===== src/rtl/instr_fetch.sv =====
// Instruction-fetch front end: drives the PC to a combinational instruction memory,
// buffers {pc, instr} in a 2-entry FIFO and hands entries to decode via valid/ready.
module instr_fetch #(
    parameter int ADDR_W   = 32,
    parameter int DATA_W   = 32,
    parameter int RESET_PC = 100,
    parameter int PC_STEP  = 4
) (
    input  logic              clk,
    input  logic              rst_n,
    input  logic              fetch_en,
    output logic [ADDR_W-1:0] imem_addr,
    input  logic [DATA_W-1:0] imem_data,
    input  logic              redirect_valid,
    input  logic [ADDR_W-1:0] redirect_pc,
    output logic              out_valid,
    input  logic              out_ready,
    output logic [DATA_W-1:0] out_instr,
    output logic [ADDR_W-1:0] out_pc
);

    logic [ADDR_W-1:0] pc_q, pc_d;
    logic [1:0]        count_q, count_d;
    logic              rd_ptr_q, rd_ptr_d;
    logic              wr_ptr_q, wr_ptr_d;

    logic [ADDR_W-1:0] pc_buf_q    [2];
    logic [DATA_W-1:0] instr_buf_q [2];

    logic pop;
    logic push;
    logic unused_redirect_lo;

    // Redirect targets are forced word-aligned, so the low bits are ignored.
    assign unused_redirect_lo = ^redirect_pc[1:0];

    assign out_valid = (count_q != 2'd0);
    assign out_pc    = out_valid ? pc_buf_q[rd_ptr_q]    : '0;
    assign out_instr = out_valid ? instr_buf_q[rd_ptr_q] : '0;
    assign imem_addr = pc_q;

    assign pop  = out_valid & out_ready;
    assign push = fetch_en & ~redirect_valid & ((count_q < 2'd2) | pop);

    always_comb begin
        pc_d     = pc_q;
        count_d  = count_q;
        rd_ptr_d = rd_ptr_q;
        wr_ptr_d = wr_ptr_q;
        if (redirect_valid) begin
            // Flush wins over everything: a same-cycle pop is discarded, not consumed.
            pc_d     = {redirect_pc[ADDR_W-1:2], 2'b00};
            count_d  = 2'd0;
            rd_ptr_d = 1'b0;
            wr_ptr_d = 1'b0;
        end else begin
            if (push) begin
                pc_d     = pc_q + ADDR_W'(PC_STEP);
                wr_ptr_d = ~wr_ptr_q;
            end
            if (pop) begin
                rd_ptr_d = ~rd_ptr_q;
            end
            if (push && !pop) begin
                count_d = count_q + 2'd1;
            end else if (pop && !push) begin
                count_d = count_q - 2'd1;
            end
        end
    end

    always_ff @(posedge clk or negedge rst_n) begin
        if (!rst_n) begin
            pc_q     <= ADDR_W'(RESET_PC);
            count_q  <= 2'd0;
            rd_ptr_q <= 1'b0;
            wr_ptr_q <= 1'b0;
        end else begin
            pc_q     <= pc_d;
            count_q  <= count_d;
            rd_ptr_q <= rd_ptr_d;
            wr_ptr_q <= wr_ptr_d;
        end
    end

    // Entry storage carries no reset; outputs are masked to zero while empty.
    always_ff @(posedge clk) begin
        if (push) begin
            pc_buf_q[wr_ptr_q]    <= pc_q;
            instr_buf_q[wr_ptr_q] <= imem_data;
        end
    end

endmodule

===== config.mk =====
export PLATFORM = ihp-sg13g2
export DESIGN_NAME = instr_fetch
export DESIGN_NICKNAME = d
export VERILOG_FILES = /design/src/rtl/instr_fetch.sv
export SDC_FILE = /design/constraint.sdc
export NUM_CORES = 1
export LEC_CHECK = 0
export ABC_CLOCK_PERIOD_IN_PS = 1600
export BUFFER_PORTS_ARGS = -buffer_cell sg13g2_buf_2
export CAP_MARGIN = 20
export CORE_UTILIZATION = 30
export DETAILED_ROUTE_END_ITERATION = 12
export GPL_TIMING_DRIVEN = 0
export SYNTH_ARGS = -nofsm -noshare
export SYNTH_HDL_FRONTEND = slang
export SYNTH_SLANG_ARGS = --single-unit
export TNS_END_PERCENT = 10

===== constraint.sdc =====
create_clock -name clk -period 1.6 [get_ports clk]
set_clock_uncertainty 0.2 [all_clocks]
set_input_delay 0.24 -clock clk [delete_from_list [all_inputs] [get_ports clk]]
set_output_delay 0.24 -clock clk [all_outputs]
set_load 0.005 [all_outputs]

# Word level (Yosys, flattened, before mapping)
# Memories as Yosys holds them, arrays and structs flattened.
# Index checks and enable logic that the tools add are counted.
[word_totals] register_bits=36 ramBits=128 inputBits=69 out_inout_bits=97 word_cells=38 mem_count=2
[mem_list] memory="instr_buf_q" words=2 width=32 rd=1 rd_ports_with_merged_regs=0 write_ports=1 line_no="28" source="logic [DATA_W-1:0] instr_buf_q [2];"
[mem_list] memory="pc_buf_q" words=2 width=32 rd=1 rd_ports_with_merged_regs=0 write_ports=1 line_no="27" source="logic [ADDR_W-1:0] pc_buf_q [2];"
[op_classes] add_sub_neg=3 n_lt_le_gt_ge=1 n_mux=13 bitwise=7 reduce_logical=8
[op_table] cell="2-to-1 mux 32 bit" count=4
[op_table] cell="adder 32 x 3 -> 32 bit, second input constant" count=1
[op_table] cell="2-to-1 mux 1 bit" count=6
[op_table] cell="2-to-1 mux 2 bit" count=3
[op_table] cell="nonzero test 2 bit" count=3
[op_table] cell="bitwise AND 1 bit" count=3
[op_table] cell="inverter 1 bit" count=3
[op_table] cell="nonzero test 3 bit" count=1
[op_table] cell="adder 2 x 1 -> 2 bit, second input constant" count=1
[op_table] cell="logical AND 1 bit" count=2
[op_table] cell="logical NOT 1 bit" count=2
[op_table] cell="< comparator 2 bit, second input constant" count=1
[op_table] cell="subtractor 2 x 1 -> 2 bit, second input constant" count=1
[op_table] cell="OR 1 bit" count=1

# Depth between registers and ports, before layout
# Gate-level depths: netlist (run 1).
[depth] word_depth=9 mapped_depth=9 depth_no_buf=5

# Least setup slack after synthesis (run 1)
# No wires, ideal clock.
[synth_path] path_kind="register to register" from="register pc_q[19] (netlist: imem_addr[19])" to="register pc_q[25] (netlist: imem_addr[25])" setup_ns=0.128 t_arrival_ns=1.069 t_required_ns=1.272 setup_slack_ns=0.203 stages_incl_launch_ff=9 n_path_buf=3 synth_period_minus_slack_ns=1.397 path_cell_list="dfrbpq_1 > buf_8 > and4_1 > buf_8 > nand4_1 > or3_1 > buf_4 > xnor2_1 > o21ai_1"
[synth_via] elab_chain_len=3
[synth_lines] element="from (decl)" line_no="22" source="logic [ADDR_W-1:0] pc_q, pc_d;"
[synth_lines] element="from (signal assigned)" line_no="74" source="pc_q <= ADDR_W'(RESET_PC);"
[synth_lines] element="from (signal assigned)" line_no="79" source="pc_q <= pc_d;"
[synth_lines] element="adder 32 x 3 -> 32 bit" line_no="58" source="pc_d = pc_q + ADDR_W'(PC_STEP);"
[synth_lines] element="2-to-1 mux 32 bit" line_no="57" source="if (push) begin"
[synth_lines] element="2-to-1 mux 32 bit" line_no="50" source="if (redirect_valid) begin"
# Every way passes these cells. The select of a mux whose other input is x is not followed.
# A chain may end at the register's enable or synchronous reset.

# Worst setup path in the final report (run 1)
[layout_path] from="register rd_ptr_q" to="output out_instr[29]"
[layout_via] elab_chain_len=2
[layout_lines] element="from (decl)" line_no="24" source="logic rd_ptr_q, rd_ptr_d;"
[layout_lines] element="from (signal assigned)" line_no="81" source="rd_ptr_q <= rd_ptr_d;"
[layout_lines] element="memory read (2 x 32 bit)"
[layout_lines] element="2-to-1 mux 32 bit" line_no="39" source="assign out_instr = out_valid ? instr_buf_q[rd_ptr_q] : '0;"
[layout_lines] element="to (decl)" line_no="18" source="output logic [DATA_W-1:0] out_instr,"
# Every way passes these cells.

==> results.md, run 1 <==
* CP Class: reg -> out
* Area of the core at between 40000 and 50000 um^2
* Main area contributors after synthesis: dfrbpq_1 (55%), mux2_1 (14%), nand2_1 (5.8%)
* Share of cells above drive strength 1 at between 30% and 40%
* XOR/XNOR Fraction of Synth Area at 1.96%
* First-pass GRT wire length at about 53000 um
* Drt first pass iters at 4
* Max-fanout violation count at 1
* Failing checks: fanout limit
* Complex-gate fraction of the synthesized area at under 10%
* Num ports at ~170
* Pleak at roughly 1700 nW
* Largest net degree at the start of global routing at 17
* Vias in the first global route at 7101
* Post-synthesis register bit count at roughly 160
* Cell Area, Placed at 16800 um^2
* Clock root cell: buf_8
* Most used cell, CP: buf_8
* Worst-path cell chain: buf_8, buf_8, buf_8, nand2b_1, a21oi_2, buf_2
* Area delta synth->final at 49.1%
* Simple-Gate Fraction of Synth Area at 15.4%
* Initial DRC Count at between 200 and 300
* Status: finished with violations
* RSZ-0062 raised after global routing: yes
* Relative slew margins at between 80 and 90%
* Starting Density at between 30% and 40%
* Row cnt at between 50 and 60
* Clock Path Buffers at 3
* Clock Latency Late Sink at roughly 0.37 ns
* Via count at ~6500
* Grt ovf at 0
* CTS tree: done
* Fmax at ~630 MHz
* Syn avg cell area at roughly 19 um^2
* Cell count after synthesis at 742
* Setup violators final at 0
* HP Class: in -> reg
* Gr usage total at ~7.6%
* PD cells at 633 nW/um^2
* Final nets at about 1300
* Synth unique cells at 33
* Period Utilization, post-route at about 100%
* Crit start category: register
* H-tree lvl count at 5
* CP max-delay cell: dfrbpq_2
* Main combinational cell family by area after synthesis: simple AND/OR/NAND/NOR gates
* Most frequent cells after synthesis: dfrbpq_1 (158), nand2_1 (112), mux2_1 (111)
* Synth warn at 1
* Remaining antenna violation count at 0
* Final Wtd Congestion at between 0.5 and 0.6
* # fillers at between 2000 and 3000
* Max-Cap Viols at 0
* Setup ws final at a little over 0.006 ns
* Total die area at between 60000 and 70000 um^2
* Pins Over Slew Limit at 0
* Tap Cells at 0
* Most common cell in the netlist: dfrbpq_1
* Critical path data arrival time at between 1 and 1.5 ns
* Pre-CTS WS at -0.681 ns
* Seq/Total Area, Yosys at a little over half
* Vias/cell at roughly 5.4
* Hold Vio Cnt, Final at 0
* Design area at ~21000 um^2
* Main synth FF type: dfrbpq_1
* Drt total wl at about 36000 um
* Die height at 252 um
* Clk sink count at 158
* CTS Buf Count at 49
* Mux cell area share after synthesis at between 10% and 20%
* Clk slew on worst S/H paths at ~0.030 ns
* Routed WL per cell at about 30 um
* Crit end category: output port
* Drc violations at 0
* Crit path largest cell delay at 0.21 ns
* Req. time, crit path at roughly 1.2 ns
* Initial antenna violation count at 0
* Maximum vdd ir drop at ~0.0077 V
* CP max FO at 8
* Die W at 252 um
* Final period demand of the worst path at around 1.6 ns
* Syn Std Cell Area at between 10000 and 15000 um^2
* Slew @ Worst Pin at ~0.31 ns
* Hpwl dp at ~28000 um
* Antenna cells at 0
* Cell taking the most area after synthesis: dfrbpq_1
* Share of the synthesized area in the top cell type at around 55%
* # port buffers at roughly 160
==> worst max-delay path: cells and delay by family, from the launching register on <==
kind,cells,cell delay [ns]
compound gates,1,0.12
buf+inv,4,0.36
flops,1,0.21
simple gates,1,0.09
==> per-layer routing <==
metal	global-route usage, %	up-vias	routed length [um]
Metal1	-	3437	-
Metal2	17.4	2942	18900
Metal3	12.9	79	16700
Metal4	0.384	0	796
Metal5	0	-	0
==> final cells by class <==
class	count	area [um^2]	share of cell area [%]
flip-flops and latches	158	7770	37.0
multi-input cells	505	5920	28.2
repair buffers	286	3770	18.0
clock buffers	49	1500	7.17
plain buffers	61	1010	4.83
tie cells	128	929	4.43
inverters	14	76.2	0.363
clock inverters	2	10.9	0.0519
==> kinds of logic (layout without fill, tap and decap cells) <==
group	count (synthesis)	in the layout
xor gates and xnor gates	19	19
AOI/OAI and AO/OA	118	118
and+or+nand+nor	255	255
muxes	113	113
buffers and inverters	77	412
DFF	158	158
other	2	128
==> power by group <==
group          switching, mW  internal, mW
combinational          0.812          1.22
sequential             0.358          6.57
clock                   1.36          2.97
==> repair_timing <==
action                     4_1_cts  5_1_grt
gates resized for setup        173       73
hold buffers                    63        0
setup endpoints to repair      166      140
hold endpoints to repair        97        0
setup buffers                    9        6
gates cloned                     0        0
pin swaps                        8       20
==> sequential cells by signal, summed over array words and instances (netlist names) <==
register	cells
instr_buf_q	64
count_q	2
pc_buf_q	60
wr_ptr_q	1
rd_ptr_q	1
imem_addr	30
==> placed cells by master, fill, tap and decap left out, drive strengths merged <==
master       count
a21oi           67
nor4             5
nor3            10
dlygate4sd3     63
mux2           113
nor2            16
dfrbpq         158
or4              1
nand4            7
or3              2
or2              1
nand3            8
tiehi          124
nor2b           10
xnor2           16
a21o             2
xor2             3
a22oi            7
buf            333
o21ai           42
and2             7
and4             3
nand3b           3
nand2b          69
tielo            4
nand2          112
inv             16
and3             1
==> path summary, 6_finish.rpt <==
kind	start	endpoint	slack, ns	depth (start not counted)
worst max register to register	imem_addr[7]	imem_addr[27]	0.05	9
worst max-delay path	rd_ptr_q	out_instr[29]	0.006	6
min in group asynchronous	rst_n	rd_ptr_q	0.17	2
worst min-delay path	redirect_valid	imem_addr[20]	0.03	5
max in group asynchronous	rst_n	imem_addr[8]	0.39	4
worst min register to register	pc_buf_q[1][5]	pc_buf_q[1][5]	0.08	2
==> per-stage QoR <==
stage / total power, mW / setup TNS (ns) / util, % / hold WS (ns) / cells
final: 13.3 / 0 / 45.9 / 0.0287 / 1203
after global routing: 13.8 / -3.07 / 45.9 / 0.0278 / 1203
after CTS: 13.2 / -0.818 / 44.4 / 0.00200 / 1198
after detailed placement: 8.51 / -53.41 / 36.7 / 0.0764 / 1076
after global placement: 8.41 / -13.73 / 35.9 / 0.0727 / 1027
after floorplan: 7.84 / 0 / - / 0.0627 / 868
No activity file was read; power rests on OpenSTA's default activity.
==> run 2, diff against run 1 <==
- CORE_UTILIZATION: 30 -> 56
- PLACE_DENSITY: unset -> 0.83
==> results.md, run 2 (synthesized netlist as in run 1, its figures left out) <==
* Status: finished with violations
* Failing checks: fanout limit, setup timing
* Die height at roughly 190 um
* Routed wl Metal4 at ~2300 um
* Worst Setup EP: out_instr[9]
* Area of the multi-input gates at 5960 um^2
* Final nets at ~1300
* PD cells at 643 nW/um^2
* Setup ws final at -0.0221 ns
* Total die area at 37500 um^2
* Area of the core at between 20000 and 25000 um^2
* Antenna cells at 0
* WP depth at 7
* Max reg flops at 64
* H-tree lvl count at 5
* Crit end category: output port
* Pins Over Slew Limit at 0
* # port buffers at between 150 and 200
* Tap Cells at 0
* Fin cells at approximately 1200
* Clk slew on worst S/H paths at approximately 0.03 ns
* Design area at between 20000 and 25000 um^2
* Hold Vio Cnt, Final at 0
* Relative slew margins at roughly nine tenths
* Routed WL per cell at 31.4 um
* Row cnt at between 40 and 50
* Drc violations at 0
* Period Utilization, post-route at 101%
* HP Class: in -> reg
* Req. time, crit path at around 1.2 ns
* Maximum vdd ir drop at 0.0102 V
* Drt total wl at around 38000 um
* Critical path data arrival time at ~1.2 ns
* CTS Buf Count at between 40 and 50
* Commonest non-fill, non-tap cell in the layout: buf_2
* Total power at roughly 13 mW
* # fillers at between 700 and 800
* Initial antenna violation count at 0
* Crit-path leading delay family: buffers and inverters
* Max-fanout violation count at 1
* Fmax at about 620 MHz
* Commonest non-fill, non-tap cells in the layout: buf_2 (184), dfrbpq_1 (144), tiehi (124), mux2_1 (111), nand2_1 (89)
* Grt ovf at 0
* R2R Setup Slk at approximately 0.040 ns
* Final Wtd Congestion at 0.516
* Num ports at between 150 and 200
* Final period demand of the worst path at ~1.6 ns
* Area delta synth->final at 48.2%
* Via count at roughly 7300
* Gr usage total at 12.4%
* Vias in the first global route at ~7000
* Share of cells above drive strength 1 at 32.1%
* Vias/cell at between 5 and 6
* Cell Area, Placed at roughly 17000 um^2
* Pleak at 456 nW
* Starting Density at between 50% and 60%
* Largest net degree at the start of global routing at 17
* Hold Slack at approximately 0.05 ns
* Clock Latency Late Sink at around 0.37 ns
* Slew @ Worst Pin at approximately 0.29 ns
* CP max FO at 8
* Placed insts at ~1100
* Crit path largest cell delay at approximately 0.23 ns
* Hpwl dp at approximately 24000 um
* Initial DRC Count at approximately 640
* Clock Path Buffers at 3
* Max-Cap Viols at 0
* DR WL Metal3 at 15100 um
* Drt first pass iters at 5
* RR Startpoint: count_q[1]
* Clk sink count at roughly 160
* First-pass GRT wire length at about 52000 um
* CP max-delay cell: dfrbpq_2
* Setup violators final at 6
* Worst-path cell chain: buf_8, buf_16, buf_8, buf_16, nand2_2, a21oi_2, buf_2
* Worst path bufs/invs at 5
* Clock root cell: buf_8
* Die W at around 190 um
* RSZ-0062 raised after global routing: yes
* Cells on worst reg2reg path at 10
* FF/Latch Area at about 7800 um^2
* CTS tree: done
* Crit path from: rd_ptr_q
* Crit start category: register
* Capture point of the worst reg-to-reg path: instr_buf_q[1][23]
* Remaining antenna violation count at 0
* Biggest register: instr_buf_q
* Wl on Metal2 at between 20000 and 25000 um
* CP Class: reg -> out
run 2: cell types whose count changed in the layout (fill, tap and decap cells not counted), sizes merged:
| cell | delta |
|---|---|
| dlygate4sd3 | +1 |
| buf | +9 |
run 2: stage by stage:
step | setup TNS (ns) | setup WS, ns | util [%]
floorplan | 0 | 0.203 | -
global route | -2.33 | -0.0923 | 85.3
global placement | -0.826 | -0.0621 | 67.2
detailed placement | -37.55 | -0.454 | 68.6
CTS | -0.230 | -0.0201 | 81.2
finish | -0.0727 | -0.0221 | 85.3
run 2: area by class of cell:
cell class                 instances  share of cell area, %
buffer                            60                   4.23
clock buffer                      49                   7.21
clock inverter                     2                 0.0522
inverter                          14                  0.365
multi-input combinational        505                   28.6
sequential                       158                   37.2
tie                              128                   4.45
timing repair buffer             297                   17.9
run 2: worst reg2reg max path, stage delays in order, from the launching register on:
cell	delay, ns
dfrbpq_2	0.21
nand2b_1	0.07
buf_4	0.10
and2_1	0.07
buf_2	0.10
nand2_1	0.06
buf_4	0.11
buf_8	0.09
buf_2	0.11
buf_4	0.15
mux2_1	0.19
run 2: per-layer routing:
metal | vias to the layer above | share of wire [%] | global-route usage [%]
Metal1 | 3456 | - | -
Metal3 | 343 | 40 | 18.4
Metal4 | 0 | 6.0 | 0.498
Metal2 | 3467 | 54 | 32.3
Metal5 | - | 0 | 0
run 2: repair_timing:
item | 4_1_cts | 5_1_grt
hold buffers | 64 | 0
setup buffers | 6 | 19
setup endpoints to repair | 138 | 153
endpoints found under the hold margin | 97 | 0
gates resized for setup | 112 | 124
cloned | 0 | 0
pin swaps | 4 | 16
run 2: how the worst min path moves through the flow:
stage / start / to / slack, ns / cells after the start
2_1_floorplan: pc_buf_q[1][10] / pc_buf_q[1][10] / 0.06 / 2
4_1_cts: redirect_valid / imem_addr[22] / 0.03 / 5
5_1_grt: redirect_valid / imem_addr[22] / 0.05 / 5
6_report: redirect_valid / imem_addr[22] / 0.05 / 5
3_5_place_dp: pc_buf_q[1][24] / pc_buf_q[1][24] / 0.08 / 2
3_3_place_gp: pc_buf_q[1][16] / pc_buf_q[1][16] / 0.07 / 2
run 2: report_power, final:
| part | switching [mW] | internal [mW] |
|---|---|---|
| sequential | 0.430 | 6.58 |
| combinational | 0.884 | 1.17 |
| clock | 1.38 | 2.97 |
==> run 3, diff against run 2 <==
==> constraint.sdc (replaced) <==
create_clock -name clk -period 1.6 [get_ports clk]
set_clock_uncertainty 0.2 [all_clocks]
set_input_delay 0.16 -clock clk [delete_from_list [all_inputs] [get_ports clk]]
set_output_delay 0.16 -clock clk [all_outputs]
set_load 0.005 [all_outputs]
==> results.md, run 3 (synthesized netlist as in run 1, its figures left out) <==
* Starting Density at 57.5%
* Setup ws final at 0.0246 ns
* Remaining antenna violation count at 0
* Clock Path Buffers at 3
* Gr usage total at about 12%
* Initial antenna violation count at 0
* Drc violations at 0
* Clock root cell: buf_8
* R2R Setup Slk at 0.06 ns
* Worst-path cell chain: buf_4, buf_2, buf_4, nand2b_2, a21oi_2, buf_2
* CTS tree: done
* Vias in the first global route at roughly 7000
* Drt total wl at approximately 36000 um
* Share of cells above drive strength 1 at between 20 and 30%
* Maximum vdd ir drop at around 0.013 V
* # fillers at between 800 and 900
* Slew @ Worst Pin at 0.290 ns
* Drt first pass iters at 4
* First-pass GRT wire length at between 50000 and 60000 um
* Commonest non-fill, non-tap cell in the layout: buf_2
* Req. time, crit path at ~1.2 ns
* Critical path data arrival time at approximately 1.2 ns
* Crit path from: rd_ptr_q
* RR Startpoint: imem_addr[12]
* Antenna cells at 0
* Placed insts at ~1100
* Die W at approximately 190 um
* Pleak at around 460 nW
* Num ports at between 150 and 200
* Total die area at approximately 37000 um^2
* RSZ-0062 raised after global routing: yes
* Grt ovf at 0
* Crit end category: output port
* Crit path largest cell delay at around 0.22 ns
* DR WL Metal3 at 14600 um
* Initial DRC Count at approximately 450
* Routed wl Metal4 at between 1500 and 2000 um
* Pins Over Slew Limit at 0
* # port buffers at approximately 160
* Clk sink count at approximately 160
* Hpwl dp at about 24000 um
* Max reg flops at 64
* CP max FO at 8
* Tap Cells at 0
* H-tree lvl count at 5
* Final setup TNS at 0 ns
* Design area at between 20000 and 25000 um^2
* Biggest register: instr_buf_q
* Area delta synth->final at 43.8%
* Relative slew margins at 88.4%
* Total power at around 13 mW
* Failing checks: fanout limit
* Fmax at about 630 MHz
* HP Class: in -> async
* Die height at just under 200 um
* Hold Vio Cnt, Final at 0
* Clk slew on worst S/H paths at approximately 0.030 ns
* Final core utilization at about 83%
* Clock Latency Late Sink at ~0.37 ns
* Hold Slack at approximately 0.0085 ns
* CP max-delay cell: dfrbpq_2
* Max-Cap Viols at 0
* Final Wtd Congestion at ~0.52
* Via count at about 7000
* Largest net degree at the start of global routing at 17
* PD cells at between 600 and 700 nW/um^2
* Fin cells at about 1200
* Max-fanout violation count at 1
* Area of the core at between 20000 and 25000 um^2
* Crit start category: register
* Status: finished with violations
* Wl on Metal2 at between 15000 and 20000 um
* Commonest non-fill, non-tap cells in the layout: buf_2 (186), dfrbpq_1 (144), tiehi (124), mux2_1 (111), nand2_1 (110)
* Row cnt at just over 40
* Pre-CTS WS at -0.374 ns
* Final period demand of the worst path at between 1.5 and 2 ns
* CTS Buf Count at just under 50
* Period Utilization, post-route at a little over nine tenths
* Final nets at about 1300
* Setup violators final at 0
* Routed WL per cell at about 30 um
* Vias/cell at ~5.8
* Cell Area, Placed at approximately 17000 um^2
* CP Class: reg -> out
-- run 3: final timing paths --
path | endpoint | depth (start not counted)
min in group clk | imem_addr[2] | 6
setup reg to reg | imem_addr[20] | 7
hold reg to reg | pc_buf_q[1][6] | 2
hold / removal | imem_addr[27] | 2
setup / recovery | out_instr[9] | 6
max in group asynchronous | imem_addr[2] | 3
-- run 3: worst max-delay path: cells and delay by family (launching register included) --
kind	cells	cell delay [ns]
buffers and inverters	4	0.44
flip-flops	1	0.22
AND/OR/NAND/NOR	1	0.11
AO/OA/AOI/OAI	1	0.07
-- run 3: what timing repair did --
action                                  4_1_cts  5_1_grt
pin swaps                                     3        9
resized for setup                            80       71
setup buffers                                 5       23
endpoints found under the setup margin      136      158
hold endpoints to repair                     97        0
hold buffers                                 66        0
-- run 3: layout make-up --
class / count / area, um^2 / area share [%]
sequential: 158 / 7770 / 38.3
multi-input combinational: 505 / 5700 / 28.1
timing repair buffer: 302 / 3580 / 17.7
clock buffer: 49 / 1500 / 7.43
tie: 128 / 929 / 4.59
buffer: 60 / 691 / 3.41
inverter: 14 / 76.2 / 0.376
clock inverter: 2 / 10.9 / 0.0538
-- run 3: where the power goes --
group	switching, mW	total [mW]	internal (mW)
registers	0.388	6.96	6.57
logic	0.792	1.86	1.07
clock network	1.35	4.31	2.97
total	2.53	13.1	10.6
-- run 3: layer usage --
| layer | up-vias | global-route usage [%] | part of all wire, % |
|---|---|---|---|
| Metal1 | 3462 | - | - |
| Metal2 | 3325 | 31.4 | 54 |
| Metal3 | 295 | 18.5 | 41 |
| Metal4 | 0 | 0.462 | 5.4 |
| Metal5 | - | 0 | 0 |
